## config.mk

```make
export PLATFORM = ihp-sg13g2
export DESIGN_NAME = lap_timer
export DESIGN_NICKNAME = d
export VERILOG_FILES = /design/src/rtl/lap_timer_pkg.sv /design/src/rtl/lap_timer_digit.sv /design/src/rtl/lap_timer.sv
export SDC_FILE = /design/constraint.sdc
export NUM_CORES = 1
export LEC_CHECK = 0
export BUFFER_PORTS_ARGS = -buffer_cell sg13g2_buf_2
export CAP_MARGIN = 10
export CORE_MARGIN = 22
export CORE_UTILIZATION = 54
export CTS_CLUSTER_SIZE = 4
export DETAILED_ROUTE_END_ITERATION = 10
export GPL_ROUTABILITY_DRIVEN = 1
export GPL_TIMING_DRIVEN = 0
export PLACE_DENSITY = 0.78
export SYNTH_ARGS = -nofsm -noshare
export SYNTH_HDL_FRONTEND = slang
export SYNTH_HIERARCHICAL = 1
export SYNTH_SLANG_ARGS = --single-unit
```

## constraint.sdc

```tcl
create_clock -name clk -period 3.8 [get_ports clk]
set_input_delay 0.19 -clock clk [delete_from_list [all_inputs] [get_ports clk]]
set_output_delay 0.19 -clock clk [all_outputs]
set_load 0.01 [all_outputs]
```

## src/rtl/lap_timer_pkg.sv

```systemverilog
`default_nettype none
// ============================================================================
//  Module      : lap_timer_pkg
//  Description : Shared BCD constants, clamp helper and count-direction enum
//                for the lap_timer stopwatch core.
//  Revision    : 1.0 - initial release
// ============================================================================
package lap_timer_pkg;

  localparam int         BCD_W   = 4;
  localparam logic [3:0] BCD_MAX = 4'd9;

  typedef enum logic {
    UP   = 1'b0,
    DOWN = 1'b1
  } mode_t;

  // Force an out-of-range BCD nibble (A..F) down to 9.
  function automatic logic [BCD_W-1:0] bcd_clamp(input logic [BCD_W-1:0] d);
    return (d > BCD_MAX) ? BCD_MAX : d;
  endfunction

endpackage
`default_nettype wire

```

## src/rtl/lap_timer_digit.sv

```systemverilog
`default_nettype none
// ============================================================================
//  Module      : bcd_digit_cell
//  Description : Combinational single BCD digit step. Increments (dir=UP) or
//                decrements (dir=DOWN) when enabled and flags carry/borrow.
//  Revision    : 1.0 - initial release
// ============================================================================
module bcd_digit_cell
  import lap_timer_pkg::*;
(
  input  logic [BCD_W-1:0] d_i,
  input  logic             en_i,
  input  logic             dir_i,
  output logic [BCD_W-1:0] d_o,
  output logic             co_o
);

  // Step the digit; carry/borrow out only when the digit wraps.
  always_comb begin
    d_o  = d_i;
    co_o = 1'b0;
    if (en_i) begin
      if (dir_i == DOWN) begin
        if (d_i == '0) begin
          d_o  = BCD_MAX;
          co_o = 1'b1;
        end else begin
          d_o = d_i - 4'd1;
        end
      end else begin
        if (d_i >= BCD_MAX) begin
          d_o  = '0;
          co_o = 1'b1;
        end else begin
          d_o = d_i + 4'd1;
        end
      end
    end
  end

endmodule
`default_nettype wire

```

## src/rtl/lap_timer.sv

```systemverilog
`default_nettype none
// ============================================================================
//  Module      : lap_timer
//  Description : Parametrised BCD stopwatch/countdown core with preset load
//                and a circular lap memory with indexed recall.
//  Revision    : 1.0 - initial release
// ============================================================================
module lap_timer
  import lap_timer_pkg::*;
#(
  parameter int NUM_DIGITS = 4,
  parameter int LAP_DEPTH  = 7,
  parameter int IW         = $clog2(LAP_DEPTH)
) (
  input  logic                        clk,
  input  logic                        rst,
  input  logic                        tick_i,
  input  logic                        start_stop_i,
  input  logic                        clear_i,
  input  logic                        mode_i,
  input  logic                        load_i,
  input  logic [BCD_W*NUM_DIGITS-1:0] load_val_i,
  input  logic                        lap_i,
  input  logic [IW-1:0]               rd_idx_i,
  output logic [BCD_W*NUM_DIGITS-1:0] digits_o,
  output logic                        running_o,
  output logic                        mode_q_o,
  output logic [BCD_W*NUM_DIGITS-1:0] lap_dout_o,
  output logic [IW:0]                 lap_count_o,
  output logic                        wrap_o,
  output logic                        done_o
);

  localparam int DW = BCD_W * NUM_DIGITS;
  localparam int CW = IW + 1;
  localparam int AW = IW + 2;

  logic [DW-1:0] digits_q,   digits_d;
  logic          running_q,  running_d;
  logic          mode_lat_q, mode_d;
  logic          wrap_q,     wrap_d;
  logic          done_q,     done_d;
  logic [IW-1:0] wptr_q,     wptr_d;
  logic [CW-1:0] lap_count_q, lap_count_d;
  logic [DW-1:0] lap_dout_q, lap_dout_d;
  logic [DW-1:0] laps_q [LAP_DEPTH];

  logic [NUM_DIGITS:0] chain;
  logic [DW-1:0]       step_val;
  logic                lap_we;
  logic [AW-1:0]       rd_sum;
  logic [AW-1:0]       rd_pos;
  logic                rd_hit;

  // Ripple chain: digit 0 always steps, higher digits step on carry/borrow.
  assign chain[0] = 1'b1;

  generate
    for (genvar g = 0; g < NUM_DIGITS; g++) begin : g_digit
      bcd_digit_cell u_cell (
        .d_i   (digits_q[g*BCD_W +: BCD_W]),
        .en_i  (chain[g]),
        .dir_i (mode_lat_q),
        .d_o   (step_val[g*BCD_W +: BCD_W]),
        .co_o  (chain[g+1])
      );
    end
  endgenerate

  // Counter control: clear > load > start_stop > tick.
  always_comb begin
    digits_d  = digits_q;
    running_d = running_q;
    wrap_d    = 1'b0;
    done_d    = 1'b0;
    // mode tracks the input whenever stopped, so a start uses the mode being latched
    mode_d    = running_q ? mode_lat_q : mode_i;
    if (clear_i) begin
      digits_d  = '0;
      running_d = 1'b0;
    end else if (load_i && !running_q) begin
      for (int i = 0; i < NUM_DIGITS; i++) begin
        digits_d[i*BCD_W +: BCD_W] = bcd_clamp(load_val_i[i*BCD_W +: BCD_W]);
      end
    end else if (start_stop_i) begin
      if (running_q) begin
        running_d = 1'b0;
      end else if (!(mode_d == DOWN && digits_q == '0)) begin
        running_d = 1'b1;
      end
    end else if (tick_i && running_q) begin
      digits_d = step_val;
      if (mode_lat_q == UP) begin
        wrap_d = chain[NUM_DIGITS];
      end else if (step_val == '0) begin
        running_d = 1'b0;
        done_d    = 1'b1;
      end
    end
  end

  // Lap write pointer/occupancy and the registered recall path.
  always_comb begin
    lap_we      = lap_i && !clear_i;
    wptr_d      = wptr_q;
    lap_count_d = lap_count_q;
    if (clear_i) begin
      wptr_d      = '0;
      lap_count_d = '0;
    end else if (lap_we) begin
      wptr_d = (wptr_q == IW'(LAP_DEPTH - 1)) ? '0 : wptr_q + IW'(1);
      if (lap_count_q != CW'(LAP_DEPTH)) begin
        lap_count_d = lap_count_q + CW'(1);
      end
    end
    // entry (wptr-1-rd_idx) mod LAP_DEPTH; only meaningful when rd_idx < lap_count
    rd_sum = {2'b00, wptr_q} + AW'(LAP_DEPTH - 1) - {2'b00, rd_idx_i};
    rd_pos = (rd_sum >= AW'(LAP_DEPTH)) ? rd_sum - AW'(LAP_DEPTH) : rd_sum;
    rd_hit = ({1'b0, rd_idx_i} < lap_count_q);
    lap_dout_d = rd_hit ? laps_q[rd_pos[IW-1:0]] : '0;
  end

  // State registers, including lap storage, cleared by the async reset.
  always_ff @(posedge clk or posedge rst) begin
    if (rst) begin
      digits_q    <= '0;
      running_q   <= 1'b0;
      mode_lat_q  <= 1'b0;
      wrap_q      <= 1'b0;
      done_q      <= 1'b0;
      wptr_q      <= '0;
      lap_count_q <= '0;
      lap_dout_q  <= '0;
      for (int i = 0; i < LAP_DEPTH; i++) begin
        laps_q[i] <= '0;
      end
    end else begin
      digits_q    <= digits_d;
      running_q   <= running_d;
      mode_lat_q  <= mode_d;
      wrap_q      <= wrap_d;
      done_q      <= done_d;
      wptr_q      <= wptr_d;
      lap_count_q <= lap_count_d;
      lap_dout_q  <= lap_dout_d;
      if (lap_we) begin
        laps_q[wptr_q] <= digits_q;
      end
    end
  end

  assign digits_o    = digits_q;
  assign running_o   = running_q;
  assign mode_q_o    = mode_lat_q;
  assign lap_dout_o  = lap_dout_q;
  assign lap_count_o = lap_count_q;
  assign wrap_o      = wrap_q;
  assign done_o      = done_q;

endmodule
`default_nettype wire

```

## ihp-sg13g2_excerpts/config.mk

```make
# Some lines of ihp-sg13g2/config.mk
# A value set with ?= is a default, which the design's own settings replace.
export DONT_USE_CELLS += \
sg13g2_lgcp_1 \
sg13g2_sighold \
sg13g2_slgcp_1 \
sg13g2_dfrbp_2
export IO_PLACER_V ?= Metal2
export IO_PLACER_H ?= Metal3
export CORE_MARGIN ?= 17.5
export PLACE_DENSITY ?= 0.65
export MIN_ROUTING_LAYER    ?= Metal2
export MAX_ROUTING_LAYER    ?= Metal5
```

## ihp-sg13g2_excerpts/tech.lef

```lef
# Some lines of ihp-sg13g2/lef/sg13g2_tech.lef
LAYER Metal2
  TYPE ROUTING ;
  DIRECTION VERTICAL ;
  PITCH 0.48 ;
  WIDTH 0.20 ;
END Metal2
LAYER Metal3
  TYPE ROUTING ;
  DIRECTION HORIZONTAL ;
  PITCH 0.42 ;
  WIDTH 0.20 ;
END Metal3
LAYER Metal4
  TYPE ROUTING ;
  DIRECTION VERTICAL ;
  PITCH 0.48 ;
  WIDTH 0.20 ;
END Metal4
LAYER Metal5
  TYPE ROUTING ;
  DIRECTION HORIZONTAL ;
  PITCH 0.42 ;
  WIDTH 0.20 ;
END Metal5
# Some lines of ihp-sg13g2/lef/sg13g2_stdcell.lef
SITE CoreSite
  CLASS CORE ;
  SIZE 0.48 BY 3.78 ;
END CoreSite
```

## ihp-sg13g2_excerpts/setRC.tcl

```tcl
# Some lines of ihp-sg13g2/setRC.tcl
# kohm/um and pF/um, for estimates until the routed wires are extracted.
set_layer_rc -layer Metal2 -resistance 2.53519E-03 -capacitance 1.69121E-04
set_layer_rc -layer Metal3 -resistance 1.54329E-03 -capacitance 1.82832E-04
set_layer_rc -layer Metal4 -resistance 6.31424E-04 -capacitance 1.66454E-04
set_layer_rc -layer Metal5 -resistance 6.84051E-04 -capacitance 8.57431E-05
set_wire_rc -signal -resistance 2.07259E-03 -capacitance 1.73072E-04
set_wire_rc -clock -resistance 2.48603E-03 -capacitance 1.44812E-04
```

## ihp-sg13g2_excerpts/cells.lib

```liberty
/* Excerpt of the cell library that the flow read, with its values unchanged. Cells: for some kinds
   of gate, the type with the most instances after synthesis (run 1). It also covers part of the
   worst setup path after synthesis (run 1). Delay tables are given for some arcs of that path.
   Further tables are examples, with their first few index points only. Everything else is left out.
   */
/* ihp-sg13g2/lib/sg13g2_stdcell_typ_1p20V_25C.lib */
library (sg13g2_stdcell_typ_1p20V_25C) {
  delay_model : table_lookup;
  capacitive_load_unit (1,pf);
  leakage_power_unit : "1pW";
  time_unit : "1ns";
  voltage_unit : "1V";
  nom_temperature : 25;
  nom_voltage : 1.2;
  operating_conditions (sg13g2_stdcell_typ_1p20V_25C) {
    process : 1;
    temperature : 25;
    voltage : 1.2;
  }
  power_lut_template (POWER_7x7ds1) {
    variable_1 : input_transition_time;
    variable_2 : total_output_net_capacitance;
  }
  lu_table_template (TIMING_DELAY_7x7ds1) {
    variable_1 : input_net_transition;
    variable_2 : total_output_net_capacitance;
  }
  power_lut_template (passive_POWER_7x1ds1) {
    variable_1 : input_transition_time;
  }
  cell (sg13g2_a21oi_1) {
    area : 9.072;
    cell_leakage_power : 114.477;
    pin (Y) {
      direction : "output";
      function : "!((A1*A2)+B1)";
    }
    pin (A1) {
      direction : "input";
      capacitance : 0.00301392;
      rise_capacitance : 0.00298592;
      fall_capacitance : 0.00304192;
    }
    pin (A2) {
      direction : "input";
      capacitance : 0.00304949;
      rise_capacitance : 0.00309582;
      fall_capacitance : 0.00300316;
    }
    pin (B1) {
      direction : "input";
      capacitance : 0.00287829;
      rise_capacitance : 0.0029488;
      fall_capacitance : 0.00280779;
    }
  }
  cell (sg13g2_dfrbpq_1) {
    area : 48.9888;
    cell_leakage_power : 510.516;
    pin (Q) {
      direction : "output";
      function : "IQ";
    }
    pin (CLK) {
      direction : "input";
      capacitance : 0.00276968;
      rise_capacitance : 0.00296935;
      fall_capacitance : 0.00253673;
      internal_power () {
        rise_power (passive_POWER_7x1ds1) {
          index_1 ("0.0186, 0.0966");
          values ( \
            "0.0110468, 0.0106605" \
          );
        }
      }
    }
    pin (D) {
      direction : "input";
      capacitance : 0.00141962;
      rise_capacitance : 0.00140953;
      fall_capacitance : 0.00142972;
    }
    pin (RESET_B) {
      direction : "input";
      capacitance : 0.00508666;
      rise_capacitance : 0.00509659;
      fall_capacitance : 0.00507838;
    }
    ff (IQ,IQN) {
      clear : "RESET_B'";
      clocked_on : "CLK";
      next_state : "D";
    }
  }
  cell (sg13g2_mux2_1) {
    area : 18.144;
    cell_leakage_power : 246.339;
    pin (X) {
      direction : "output";
      function : "(!S*A0)+(S*A1)";
      internal_power () {
        related_pin : "S";
        rise_power (POWER_7x7ds1) {
          index_1 ("0.0186, 0.0966");
          index_2 ("0.001, 0.0234, 0.039");
          values ( \
            "0.00907677, 0.00945737, 0.00948487", \
            "0.00898543, 0.00934673, 0.00940513" \
          );
        }
      }
    }
    pin (A0) {
      direction : "input";
      capacitance : 0.00278055;
      rise_capacitance : 0.00282301;
      fall_capacitance : 0.00273808;
    }
    pin (A1) {
      direction : "input";
      capacitance : 0.00288461;
      rise_capacitance : 0.0029269;
      fall_capacitance : 0.00284232;
    }
    pin (S) {
      direction : "input";
      capacitance : 0.00505031;
      rise_capacitance : 0.00509659;
      fall_capacitance : 0.00500403;
    }
  }
  cell (sg13g2_nor2_1) {
    area : 7.2576;
    cell_leakage_power : 82.9235;
    pin (Y) {
      direction : "output";
      function : "!(A+B)";
      timing () {
        related_pin : "B";
        timing_sense : negative_unate;
        timing_type : combinational;
        cell_fall (TIMING_DELAY_7x7ds1) {
          index_1 ("0.0186, 0.0966, 0.174, 0.3294, 0.6408, 1.263, 2.5074");
          index_2 ("0.001, 0.0234, 0.039, 0.0648, 0.108, 0.18, 0.3");
          values ( \
            "0.0219387, 0.0737406, 0.108211, 0.165142, 0.260506, 0.419373, 0.68405", \
            "0.0431965, 0.119781, 0.157191, 0.215366, 0.310773, 0.469518, 0.734276", \
            "0.0545436, 0.154157, 0.198188, 0.261703, 0.359724, 0.518755, 0.783124", \
            "0.0688692, 0.205559, 0.262306, 0.339533, 0.449556, 0.615191, 0.880689", \
            "0.0873237, 0.280785, 0.358076, 0.459941, 0.597672, 0.790102, 1.0737", \
            "0.10902, 0.384406, 0.495475, 0.63532, 0.822689, 1.06863, 1.40788", \
            "0.131103, 0.515321, 0.67762, 0.882984, 1.14255, 1.48329, 1.92656" \
          );
        }
      }
    }
    pin (A) {
      direction : "input";
      capacitance : 0.00304068;
      rise_capacitance : 0.00301218;
      fall_capacitance : 0.00306918;
    }
    pin (B) {
      direction : "input";
      capacitance : 0.00291906;
      rise_capacitance : 0.00299277;
      fall_capacitance : 0.00284534;
    }
  }
  cell (sg13g2_o21ai_1) {
    area : 9.072;
    cell_leakage_power : 126.64;
    pin (Y) {
      direction : "output";
      function : "!((A1+A2)*B1)";
    }
    pin (A1) {
      direction : "input";
      capacitance : 0.00337155;
      rise_capacitance : 0.00346418;
      fall_capacitance : 0.00327892;
    }
    pin (A2) {
      direction : "input";
      capacitance : 0.0033406;
      rise_capacitance : 0.00352754;
      fall_capacitance : 0.00315366;
    }
    pin (B1) {
      direction : "input";
      capacitance : 0.00320963;
      rise_capacitance : 0.00329962;
      fall_capacitance : 0.00311964;
    }
  }
  cell (sg13g2_or3_1) {
    area : 12.7008;
    pin (X) {
      direction : "output";
      function : "(A+B+C)";
      timing () {
        related_pin : "B";
        timing_sense : positive_unate;
        timing_type : combinational;
        cell_fall (TIMING_DELAY_7x7ds1) {
          index_1 ("0.0186, 0.0966, 0.174, 0.3294, 0.6408, 1.263, 2.5074");
          index_2 ("0.001, 0.0234, 0.039, 0.0648, 0.108, 0.18, 0.3");
          values ( \
            "0.128107, 0.203094, 0.240933, 0.300179, 0.396809, 0.556906, 0.823261", \
            "0.156272, 0.231527, 0.269774, 0.328907, 0.425563, 0.585704, 0.852069", \
            "0.177169, 0.254006, 0.292505, 0.351961, 0.448708, 0.608977, 0.87564", \
            "0.209146, 0.28931, 0.328312, 0.388304, 0.485781, 0.645965, 0.91237", \
            "0.253286, 0.340232, 0.380473, 0.440705, 0.538595, 0.699444, 0.966367", \
            "0.31122, 0.411361, 0.453286, 0.516435, 0.613602, 0.774322, 1.04102", \
            "0.38955, 0.50993, 0.557556, 0.623937, 0.725409, 0.886033, 1.15326" \
          );
        }
      }
    }
    pin (A) {
      direction : "input";
      capacitance : 0.00259423;
      rise_capacitance : 0.00260481;
      fall_capacitance : 0.00258366;
    }
    pin (B) {
      direction : "input";
      capacitance : 0.00252763;
      rise_capacitance : 0.00256438;
      fall_capacitance : 0.00249088;
    }
    pin (C) {
      direction : "input";
      capacitance : 0.00240308;
      rise_capacitance : 0.00249939;
      fall_capacitance : 0.00230678;
    }
  }
}
```

=== After elaboration in Yosys (flattened, before gate mapping) ===
Cells that the tools add are included.

* Latch bits: 0
* Output and inout port bits: 40
* Word-level logic and storage cells: 139
* Bits in writable memories: 0
* Memories kept: 0
* ROM bits: 0
* Register bits after elaboration: 155
* Input bits: 27

* Muxes and demuxes: 70
* Div/mod/pow operators: 0
* $add $sub $neg: 13
* Bitwise logic cells: 2
* Equal/unequal tests: 4
* Shift-type cells: 0
* Reductions and logical operators: 22
* Multipliers: 0
* Magnitude comparators: 13

{| class="wikitable"
|+ Operators with widths
! cell !! number
|-
| two-way mux 16 bit || 8
|-
| bitwise mux 112 bit || 1
|-
| two-way mux 4 bit || 22
|-
| binary-select mux 16 bit (select 3 bit) || 1
|-
| demux 16 bit (select 3 bit) || 1
|-
| two-way mux 1 bit || 33
|-
| logical NOT 16 bit || 2
|-
| greater-or-equal comparator 4 bit, second input constant || 6
|-
| adder 4 x 1 -> 4 bit, second input constant || 5
|-
| > comparator 4 bit, second input constant || 4
|-
| logical NOT 4 bit || 4
|-
| subtractor 4 x 1 -> 4 bit, second input constant || 4
|-
| two-way mux 3 bit || 4
|-
| nonzero test 3 bit || 4
|-
| NOT 3 -> 4 bit || 2
|-
| greater-or-equal comparator 5 x 3 -> 1 bit, second input constant || 1
|-
| logical AND 1 bit || 5
|-
| subtractor 4 x 3 -> 5 bit || 1
|-
| adder 3 x 3 -> 4 bit, second input constant || 1
|-
| less-than comparator 3 x 4 -> 1 bit || 1
|-
| less-than comparator 4 x 1 -> 1 bit, second input constant || 1
|-
| inequality test 4 x 3 -> 1 bit, second input constant || 1
|-
| AND reduction 2 bit || 2
|-
| AND reduction 4 bit || 1
|-
| 7 further kinds || 9
|}

=== Depth between registers and ports, before layout ===
Gate-level depths: netlist (run 1).

* Depth in word-level cells: 13
* Mapped depth: 18
* Gate-level depth less buffers: 14

=== Modules after synthesis ===
The synthesis (run 1) kept the hierarchy.

{| class="wikitable"
|+ Modules (own cells, without submodules)
! module !! seq. area each (um^2) !! area each (um^2) !! times used !! cells an instance
|-
| lap_timer || 7,593.3 || 14,008.0 || 1 || 712
|-
| bcd_digit_cell || 0.0 || 513.4 || 4 || 44
|}

=== Least setup slack after synthesis (run 1) ===
Ideal clock, no wire load.

* Kind: register to register
* From: reg mode_lat_q, in the netlist mode_q_o
* To: reg running_q, in the netlist running_o
* Cell stages (with the launch flop): 18
* Arrival time: 1.831 ns
* Clock period less this slack: 1.954 ns
* Path buffers: 4
* Library setup time: 0.124 ns
* Path slack: 1.846 ns
* Cells stage by stage: dfrbpq_1 > buf_8 > nand2b_1 > o21ai_1 > and2_1 > buf_8 > and2_1 > buf_8 > and2_1 > buf_8 > nand4_1 > a21oi_1 > or3_1 > nor4_1 > and4_1 > nand3_1 > a21oi_1 > nor2_1

* Longest elaborated chain between the ends: 7
* Elaborated cells between the ends (all ways): 23

{| class="wikitable"
|+ RTL lines
! what !! line !! source
|-
| start: declaration || lap_timer.sv:40 || <nowiki>logic mode_lat_q, mode_d;</nowiki>
|-
| start signal: assignment || lap_timer.sv:140 || <nowiki>mode_lat_q <= mode_d;</nowiki>
|-
| two-way mux 1 bit || lap_timer_digit.sv:23 || <nowiki>if (dir_i == DOWN) begin</nowiki>
|-
| named net chain[1] || lap_timer.sv:48 || <nowiki>logic [NUM_DIGITS:0] chain;</nowiki>
|-
| two-way mux 1 bit || lap_timer_digit.sv:22 || <nowiki>if (en_i) begin</nowiki>
|-
| named net chain[2] || lap_timer.sv:48 ||
|-
| two-way mux 1 bit || lap_timer_digit.sv:22 ||
|-
| named net chain[3] || lap_timer.sv:48 ||
|-
| two-way mux 4 bit || lap_timer_digit.sv:22 ||
|-
| named net step_val[14] || lap_timer.sv:49 || <nowiki>logic [DW-1:0] step_val;</nowiki>
|-
| logical NOT 16 bit || lap_timer.sv:95 || <nowiki>end else if (step_val == '0) begin</nowiki>
|-
| nonzero test 3 bit (no source line) || -- ||
|-
| AND reduction 4 bit (no source line) || -- ||
|-
| end signal: assignment || lap_timer.sv:139 || <nowiki>running_q <= running_d;</nowiki>
|-
| end: declaration || lap_timer.sv:39 || <nowiki>logic running_q, running_d;</nowiki>
|}

The timed path passes the listed nets, and every way through them passes these cells. The select of a mux whose other input is x is not followed.
A chain may end at the register's enable or synchronous reset.

=== Worst setup path in the final report (run 1) ===
Same ends and word-level chain as after synthesis.

=== Use of the excerpt's cells after synthesis (run 1) ===
{| class="wikitable"
|+ Cells by type
! library cell !! number !! area of all instances (um^2)
|-
| dfrbpq_1 || 155 || 7,593.3
|-
| mux2_1 || 136 || 2,467.6
|-
| nor2_1 || 82 || 595.1
|-
| o21ai_1 || 68 || 616.9
|-
| a21oi_1 || 59 || 535.2
|-
| or3_1 || 5 || 63.5
|-
| types not in the excerpt (27) || 383 || 4,190.1
|-
| all cells || 888 || 16,061.7
|}

=== Cell delays on the worst setup path before layout (run 1) ===
Ideal clock, no wire load.

* Kind: register to register
* Clock arrival at the launching flip-flop: 0.0000 ns

{| class="wikitable"
|+ Arcs
! library cell !! timing arc !! edge in and out !! input transition (ns) !! load capacitance (pF) !! arc delay (ns)
|-
| dfrbpq_1 || CLK -> Q || rise -> rise || 0.0000 || 0.0538 || 0.2972
|-
| buf_8 || A -> X || rise -> rise || 0.2251 || 0.0327 || 0.1432
|-
| nand2b_1 || A_N -> Y || rise -> rise || 0.0389 || 0.0102 || 0.0878
|-
| o21ai_1 || A1 -> Y || rise -> fall || 0.0564 || 0.0025 || 0.0659
|-
| and2_1 || B -> X || fall -> fall || 0.0390 || 0.0084 || 0.0897
|-
| buf_8 || A -> X || fall -> fall || 0.0373 || 0.0281 || 0.0815
|-
| and2_1 || A -> X || fall -> fall || 0.0267 || 0.0084 || 0.0784
|-
| buf_8 || A -> X || fall -> fall || 0.0373 || 0.0281 || 0.0815
|-
| and2_1 || A -> X || fall -> fall || 0.0267 || 0.0084 || 0.0784
|-
| buf_8 || A -> X || fall -> fall || 0.0373 || 0.0281 || 0.0815
|-
| nand4_1 || C -> Y || fall -> rise || 0.0267 || 0.0031 || 0.0428
|-
| a21oi_1 || A2 -> Y || rise -> fall || 0.0419 || 0.0025 || 0.0588
|-
| or3_1 || B -> X || fall -> fall || 0.0536 || 0.0059 || 0.1571
|-
| nor4_1 || D -> Y || fall -> rise || 0.0430 || 0.0026 || 0.0976
|-
| and4_1 || D -> X || rise -> rise || 0.1090 || 0.0031 || 0.1788
|-
| nand3_1 || B -> Y || rise -> fall || 0.0403 || 0.0058 || 0.0902
|-
| a21oi_1 || A2 -> Y || fall -> rise || 0.0741 || 0.0030 || 0.0870
|-
| nor2_1 || B -> Y || rise -> fall || 0.0565 || 0.0014 || 0.0335
|}

* Arrival time: 1.8308 ns
* Data required time: 3.6765 ns
* Path slack: 1.8456 ns

==> results.ini, run 1 <==
[floorplan]
ios = 67
num_tap_cells = 0
initial_utilization_pct = 54.8
die_area_sq_um = 46900
die_x_um = 216
rows = 45
dieHeight_um = 216
coreArea_sq_um = 29300

[power_and_ir_drop]
power_mw = 5.13
p_per_area_nw_per_um2 = 271
leakage_nw = 801
irDropWorstVdd_v = 0.00448

[worst_setup_path]
crit_arrival_ps = 3100
cp-end-kind = flip-flop
start_kind = flip-flop
crit_required_ps = 4050
crit_slowest_cell = dfrbpq_1
timing.rr.start = mode_q_o$_DFF_PP0_
crit_chain = buf_8, buf_1, nand2b_1, o21ai_1, and2_1, buf_8, and2_1, buf_8, buf_1, and2_1, buf_8, buf_1, nand4_1, a21oi_1, or3_1, nor4_1, and4_1, nand3_1, a21oi_1, nor2_1
path_buf_inv = 7
slowest_delay_ps = 370
crit_family = simple AND/OR/NAND/NOR gates
crit_top_cell = buf_8
regToRegSetupSlack_ps = 950
crit_type = reg2reg
reg2reg_to = running_o$_DFFE_PP0P_
cp_max_fo = 8
r2r_cells = 20

[sta]
relSlewSlack_pct = 86.4
max_freq_mhz = 350
hold_violations = 0
period_share_pct = 75.1
tns_ps = 0
setup_viol = 0
hold-worst-slack_ps = 32.3
rsz0062_at_grt = false
finClkSkew_ps = 14.0
worst_pin_slew_ps = 341
drv_fanout = 1
report.final.slew_viol_count = 0
post-route-min-period_ps = 2850

[cells_and_area]
syn_to_final_growth_pct = 17.8
nNetsFinal = 1133
diodes = 0
drive_gt1_share_pct = 15.9

[yosys]
synth.area.mux_share_pct = 15.4
synth_ff_type = dfrbpq_1
synth-seq-area-share_pct = 47.3
synthTopCellsByCount = 155 x dfrbpq_1, 136 x mux2_1, 82 x nor2_1
synth_xor_xnor_area_share_pct = 0.271
synth_area_leaders = dfrbpq_1 47%, mux2_1 15%, o21ai_1 3.8%
synthesis.instances = 888
ys_types = 33
syn-cell-area_sq_um = 16100
synth_nets = 915
synth_area_leader_cell = dfrbpq_1
ys_ff_latch = 155
synth_compound_area_share_pct = 12.8
synth_most_common_cell = dfrbpq_1
synthSimpleGateAreaFrac_pct = 14.6
synth_comb_area_leader = multiplexers
syn_avg_cell_area_sq_um = 18.1
synth_top_area_share_pct = 47.3
yosys_warnings = 7

[routing]
vias_per_cell = 6.79
drtPass1Iterations = 5
drt_iter0_markers = 526
ant_nets = 0
drc = 0
wl_per_cell_um = 31.5
vias = 7535
wirelength_um = 34900

[clock_tree]
cts_tree = built
clk_latency_ps = 370
cts_root_buf = buf_8
cts_max_level = 5
cts.reportedPaths.clkPinSlew_ps = 20
cts_made_buffers = 49
clock_sinks = 155
clk_path_buf_depth = 3

[placed_design]
io_buffer_count = 61
post-dp-hpwl_um = 26600
finalWeightedCongestion = 0.519

[global_route]
grt_pass1_vias = 7656
grt_pass1_wl_um = 53500
gr-total-overflow = 0
grt_max_degree = 17
antenna_found_initial = 0
gr-usage-all-layers_pct = 9.80

[hold_path]
holdPathEnd = done_o$_DFF_PP0_
holdPathStages = 3
worst_hold_path_type = in2reg
min_from = tick_i

[run]
cap_violations = 0

[run_status]
violations = fanout limit
status = finished, violations left

[kinds of logic after synthesis]
logic type / Yosys count
and+or+nand+nor: 262
DFF: 155
buffers and inverters: 134
other: 1
AOI/OAI and AO/OA: 197
muxes: 136
xor gates and xnor gates: 3
[worst max path at each step]
stage               slack (ps)                from  depth (start not counted)                        to
floorplan                  760                 rst                          1   digits_o[0]$_DFFE_PP0P_
global placement          -160                 rst                          2  lap_dout_o[14]$_DFF_PP0_
detailed placement         970  mode_q_o$_DFF_PP0_                         20     running_o$_DFFE_PP0P_
CTS                        960  mode_q_o$_DFF_PP0_                         20     running_o$_DFFE_PP0P_
global route               750  mode_q_o$_DFF_PP0_                         19     running_o$_DFFE_PP0P_
finish                     950  mode_q_o$_DFF_PP0_                         20     running_o$_DFFE_PP0P_
[per-layer routing]
metal	share of wire [%]	wire [um]	global-route usage (%)
Metal5	0.31	110	0
Metal4	5.5	1940	0.591
Metal3	44	15300	15.3
Metal2	50	17600	24.4
[cells in the final DEF, fill, tap and decap left out]
cell type,n
nand3_1,17
mux2_1,136
or3_1,5
nand4_1,9
tiehi,1
nor2b_1,14
a21oi_1,59
nor2_2,10
buf_16,24
nor4_1,15
a21o_1,5
and4_1,6
inv_1,50
buf_4,9
xnor2_1,2
nand3b_1,6
o21ai_1,68
nand2b_1,24
buf_8,50
dlygate4sd3_1,1
xor2_1,1
and2_1,7
nor2b_2,4
nor3_2,5
nor3_1,11
a221oi_1,35
nand2_1,43
dfrbpq_1,155
buf_1,148
nor2_1,82
buf_2,73
nand2b_2,1
a22oi_1,30
or2_1,3
[worst register-to-register path, stage delays in order (launching register included)]
cell and delay (ps):
dfrbpq_1 370, buf_8 160, buf_1 170, nand2b_1 150
o21ai_1 80, and2_1 110, buf_8 80, and2_1 80
buf_8 80, buf_1 140, and2_1 130, buf_8 80
buf_1 130, nand4_1 80, a21oi_1 80, or3_1 180
nor4_1 150, and4_1 220, nand3_1 130, a21oi_1 100
nor2_1 40
[through the flow]
stage | area, sq um | cells | util, % | worst slack [ps]
2_1_floorplan | 16100 | 888 | - | 763
3_3_place_gp | 16600 | 949 | 56.7 | -158
3_5_place_dp | 17400 | 1054 | 59.3 | 969
4_1_cts | 18900 | 1109 | 64.6 | 960
5_1_grt | 18900 | 1109 | 64.6 | 748
6_report | 18900 | 1109 | 64.6 | 945
[report_power, final]
part	internal (mW)	total, mW	switching, mW
clock	1.25	1.80	0.545
combinational	0.357	0.747	0.390
sequential	2.50	2.59	0.0821
[registers in the layout, summed over array words and instances, names as in the netlist]
register	flops
digits_o	16
done_o	1
lap_count_o	4
mode_q_o	1
wptr_q	3
running_o	1
lap_dout_o	16
wrap_o	1
laps_q	112
[final cells by class]
| class | instances | area (sq um) |
|---|---|---|
| buffer | 89 | 1320 |
| clock buffer | 49 | 1500 |
| clock inverter | 5 | 27.2 |
| fill | 1375 | 10400 |
| inverter | 45 | 245 |
| multi-input combinational | 598 | 6900 |
| sequential | 155 | 7590 |
| tie | 1 | 7.26 |
| timing repair buffer | 167 | 1330 |
[repair_timing]
action / CTS / global route
endpoints found under the hold margin: 1 / 0
hold buffers: 1 / 0
gates resized for setup: 0 / 0
setup buffers: 0 / 0
No activity file was read; power rests on OpenSTA's default activity.
==> inputs of run 2 (changes only) <==
clock period = 2.7 ns   (was 3.8 ns; I/O delays follow)
==> results.ini, run 2 (synthesis results as in run 1) <==
[sta]
setup_viol = 0  ; unchanged
worst_pin_slew_ps = 359  ; +18.7 ps
finClkSkew_ps = 5.82  ; -8.22 ps
hold-worst-slack_ps = 16.5  ; -15.7 ps
drv_fanout = 1  ; unchanged
tns_ps = 0  ; unchanged
max_freq_mhz = 399  ; +14%
hold_violations = 0  ; unchanged
report.final.slew_viol_count = 0  ; unchanged
period_share_pct = 92.7  ; +18 points
rsz0062_at_grt = false
relSlewSlack_pct = 85.7  ; -0.75 points
post-route-min-period_ps = 2500  ; -351 ps

[placed_design]
finalWeightedCongestion = 0.518  ; -0.15%
dp.cells = 1053  ; -0.095%
post-dp-hpwl_um = 26400  ; -0.60%
io_buffer_count = 61  ; unchanged

[floorplan]
dieHeight_um = 216  ; unchanged
die_x_um = 216  ; unchanged
initial_utilization_pct = 54.8  ; unchanged
rows = 45  ; unchanged
num_tap_cells = 0  ; unchanged
die_area_sq_um = 46900  ; unchanged
ios = 67  ; unchanged
coreArea_sq_um = 29300  ; unchanged

[worst_setup_path]
crit_required_ps = 2950  ; -1100 ps
slowest_delay_ps = 210  ; -160 ps
crit_arrival_ps = 2750  ; -350 ps
start_kind = flip-flop
regToRegSetupSlack_ps = 200  ; -750 ps
crit_slowest_cell = and4_1
crit_top_cell = buf_8
crit_family = simple AND/OR/NAND/NOR gates
cp_max_fo = 8  ; unchanged
crit_chain = buf_8, buf_1, nand2b_2, o21ai_1, and2_1, buf_8, and2_1, buf_8, buf_2, and2_1, buf_8, buf_2, a21oi_1, or3_1, nor4_1, and4_1, nand3_1, a21oi_1, nor2_1
path_buf_inv = 7  ; unchanged
crit_type = reg2reg
cp-end-kind = flip-flop

[routing]
wl_metal2_um = 18000  ; +2.0%
drt_iter0_markers = 636  ; +21%
drtPass1Iterations = 5  ; unchanged
vias = 7555  ; +0.27%
wl_metal4_um = 1650  ; -15%
vias_per_cell = 6.73  ; -0.90%
ant_nets = 0  ; unchanged
wirelength_um = 34800  ; -0.31%
wl_metal3_um = 15200  ; -0.45%
drc = 0  ; unchanged
wl_per_cell_um = 31.0  ; -1.5%

[clock_tree]
cts_max_level = 5  ; unchanged
cts.reportedPaths.clkPinSlew_ps = 20  ; about the same
clock_sinks = 155  ; unchanged
clk_path_buf_depth = 3  ; unchanged
clk_latency_ps = 370  ; about the same
cts_made_buffers = 49  ; unchanged
cts_root_buf = buf_8
cts_tree = built

[power_and_ir_drop]
power.internal_mw = 5.80  ; +41%
p_sw_share_pct = 19.9  ; +0.11 points
power_frac_clock_pct = 35.0  ; about the same
leakage_nw = 788  ; -1.6%
switchingPower_mw = 1.44  ; +42%
seq_power_share_pct = 50.3  ; about the same
power_mw = 7.24  ; +41%
power_frac_comb_pct = 14.7  ; about the same
irDropWorstVdd_v = 0.00284  ; -37%
p_per_area_nw_per_um2 = 378  ; +40%

[global_route]
gr-usage-all-layers_pct = 9.84  ; +0.041 points
grt_max_degree = 17  ; unchanged
grt_pass1_vias = 7581  ; -0.98%
gr-total-overflow = 0  ; unchanged
grt_pass1_wl_um = 53700  ; +0.30%
antenna_found_initial = 0  ; unchanged

[run_status]
violations = fanout limit
status = finished, violations left

[cells_and_area]
diodes = 0  ; unchanged
syn_to_final_growth_pct = 19.2
largest_register = laps_q
largest_register_ffs = 112  ; unchanged
fill_cells = 1375  ; unchanged
nNetsFinal = 1146  ; +1.1%
final_cell_mix = 154 x dfrbpq_1, 146 x buf_1, 136 x mux2_1, 82 x nor2_1, 76 x buf_2
final_cells = 1122  ; +1.2%
drive_gt1_share_pct = 16.2  ; +0.35 points
layout_commonest_cell = dfrbpq_1

[run]
cap_violations = 0  ; unchanged

[hold_path]
worst_hold_path_type = in2reg

[run 2: cell types whose count changed in the layout (fill, tap and decap cells not counted)]
cell           change
dlygate4sd3_1     +12
buf_2              +3
nand2b_1           -1
dfrbpq_1           -1
inv_2              +1
inv_1              -1
buf_1              -2
nand2b_2           +1
dfrbpq_2           +1
[run 2: area by class of cell]
cell class | count | area, sq um | share of cell area, %
Buffer | 89 | 1320 | 6.87
Clock buffer | 49 | 1500 | 7.86
Clock inverter | 5 | 27.2 | 0.142
Inverter | 45 | 247 | 1.29
Multi-Input combinational cell | 598 | 6910 | 36.1
Sequential cell | 155 | 7600 | 39.7
Tie cell | 1 | 7.26 | 0.0379
Timing Repair Buffer | 180 | 1540 | 8.05
[run 2: power groups by stage]
stage	registers (mW)	clock network [mW]	logic [mW]
floorplan	3.66	0	0.710
global placement	3.68	0	0.911
detailed placement	3.66	0	1.03
CTS	3.64	2.54	1.05
global route	3.66	2.64	1.16
finish	3.64	2.54	1.07
[run 2: routing by layer]
metal / up-vias / share of wire [%] / global-route usage, %
Metal2: 3514 / 52 / 25.4
Metal1: 3725 / - / -
Metal5: - / 0.0057 / 0
Metal3: 314 / 44 / 15.0
Metal4: 2 / 4.7 / 0.0750
[run 2: worst register-to-register path, delay by kind of cell (launching register included)]
kind / cells / stage delay [ps]
and+or+nand+nor: 9 / 1210
buffers and inverters: 7 / 700
AOI/OAI and AO/OA: 3 / 280
DFF: 1 / 200
[run 2: final timing paths]
check                                                 to                    from  depth (start not counted)
worst max-delay path               running_o$_DFFE_PP0P_      mode_q_o$_DFF_PP0_                         19
worst min-delay path            digits_o[11]$_DFFE_PP0P_          load_val_i[11]                          3
worst max register to register     running_o$_DFFE_PP0P_      mode_q_o$_DFF_PP0_                         19
worst min register to register    laps_q[88]$_DFFE_PP0P_  laps_q[88]$_DFFE_PP0P_                          2
max in group asynchronous       digits_o[12]$_DFFE_PP0P_                     rst                          6
min in group asynchronous         laps_q[99]$_DFFE_PP0P_                     rst                          4
[run 2: repair_timing]
action                                 in CTS  in global routing
gates resized for setup                     2                  3
endpoints found under the hold margin      13                  0
setup endpoints to repair                   2                  2
setup buffers                               0                  2
hold buffers                               13                  0
[run 2: through the flow]
| step | util, % | cell area, sq um | setup WS [ps] |
|---|---|---|---|
| 6_report | 65.3 | 19100 | 197 |
| 5_1_grt | 65.3 | 19100 | 35.3 |
| 4_1_cts | 65.2 | 19100 | 21.1 |
| 3_5_place_dp | 59.3 | 17400 | -124 |
| 3_3_place_gp | 56.7 | 16600 | 342 |
| 2_1_floorplan | - | 16100 | 746 |
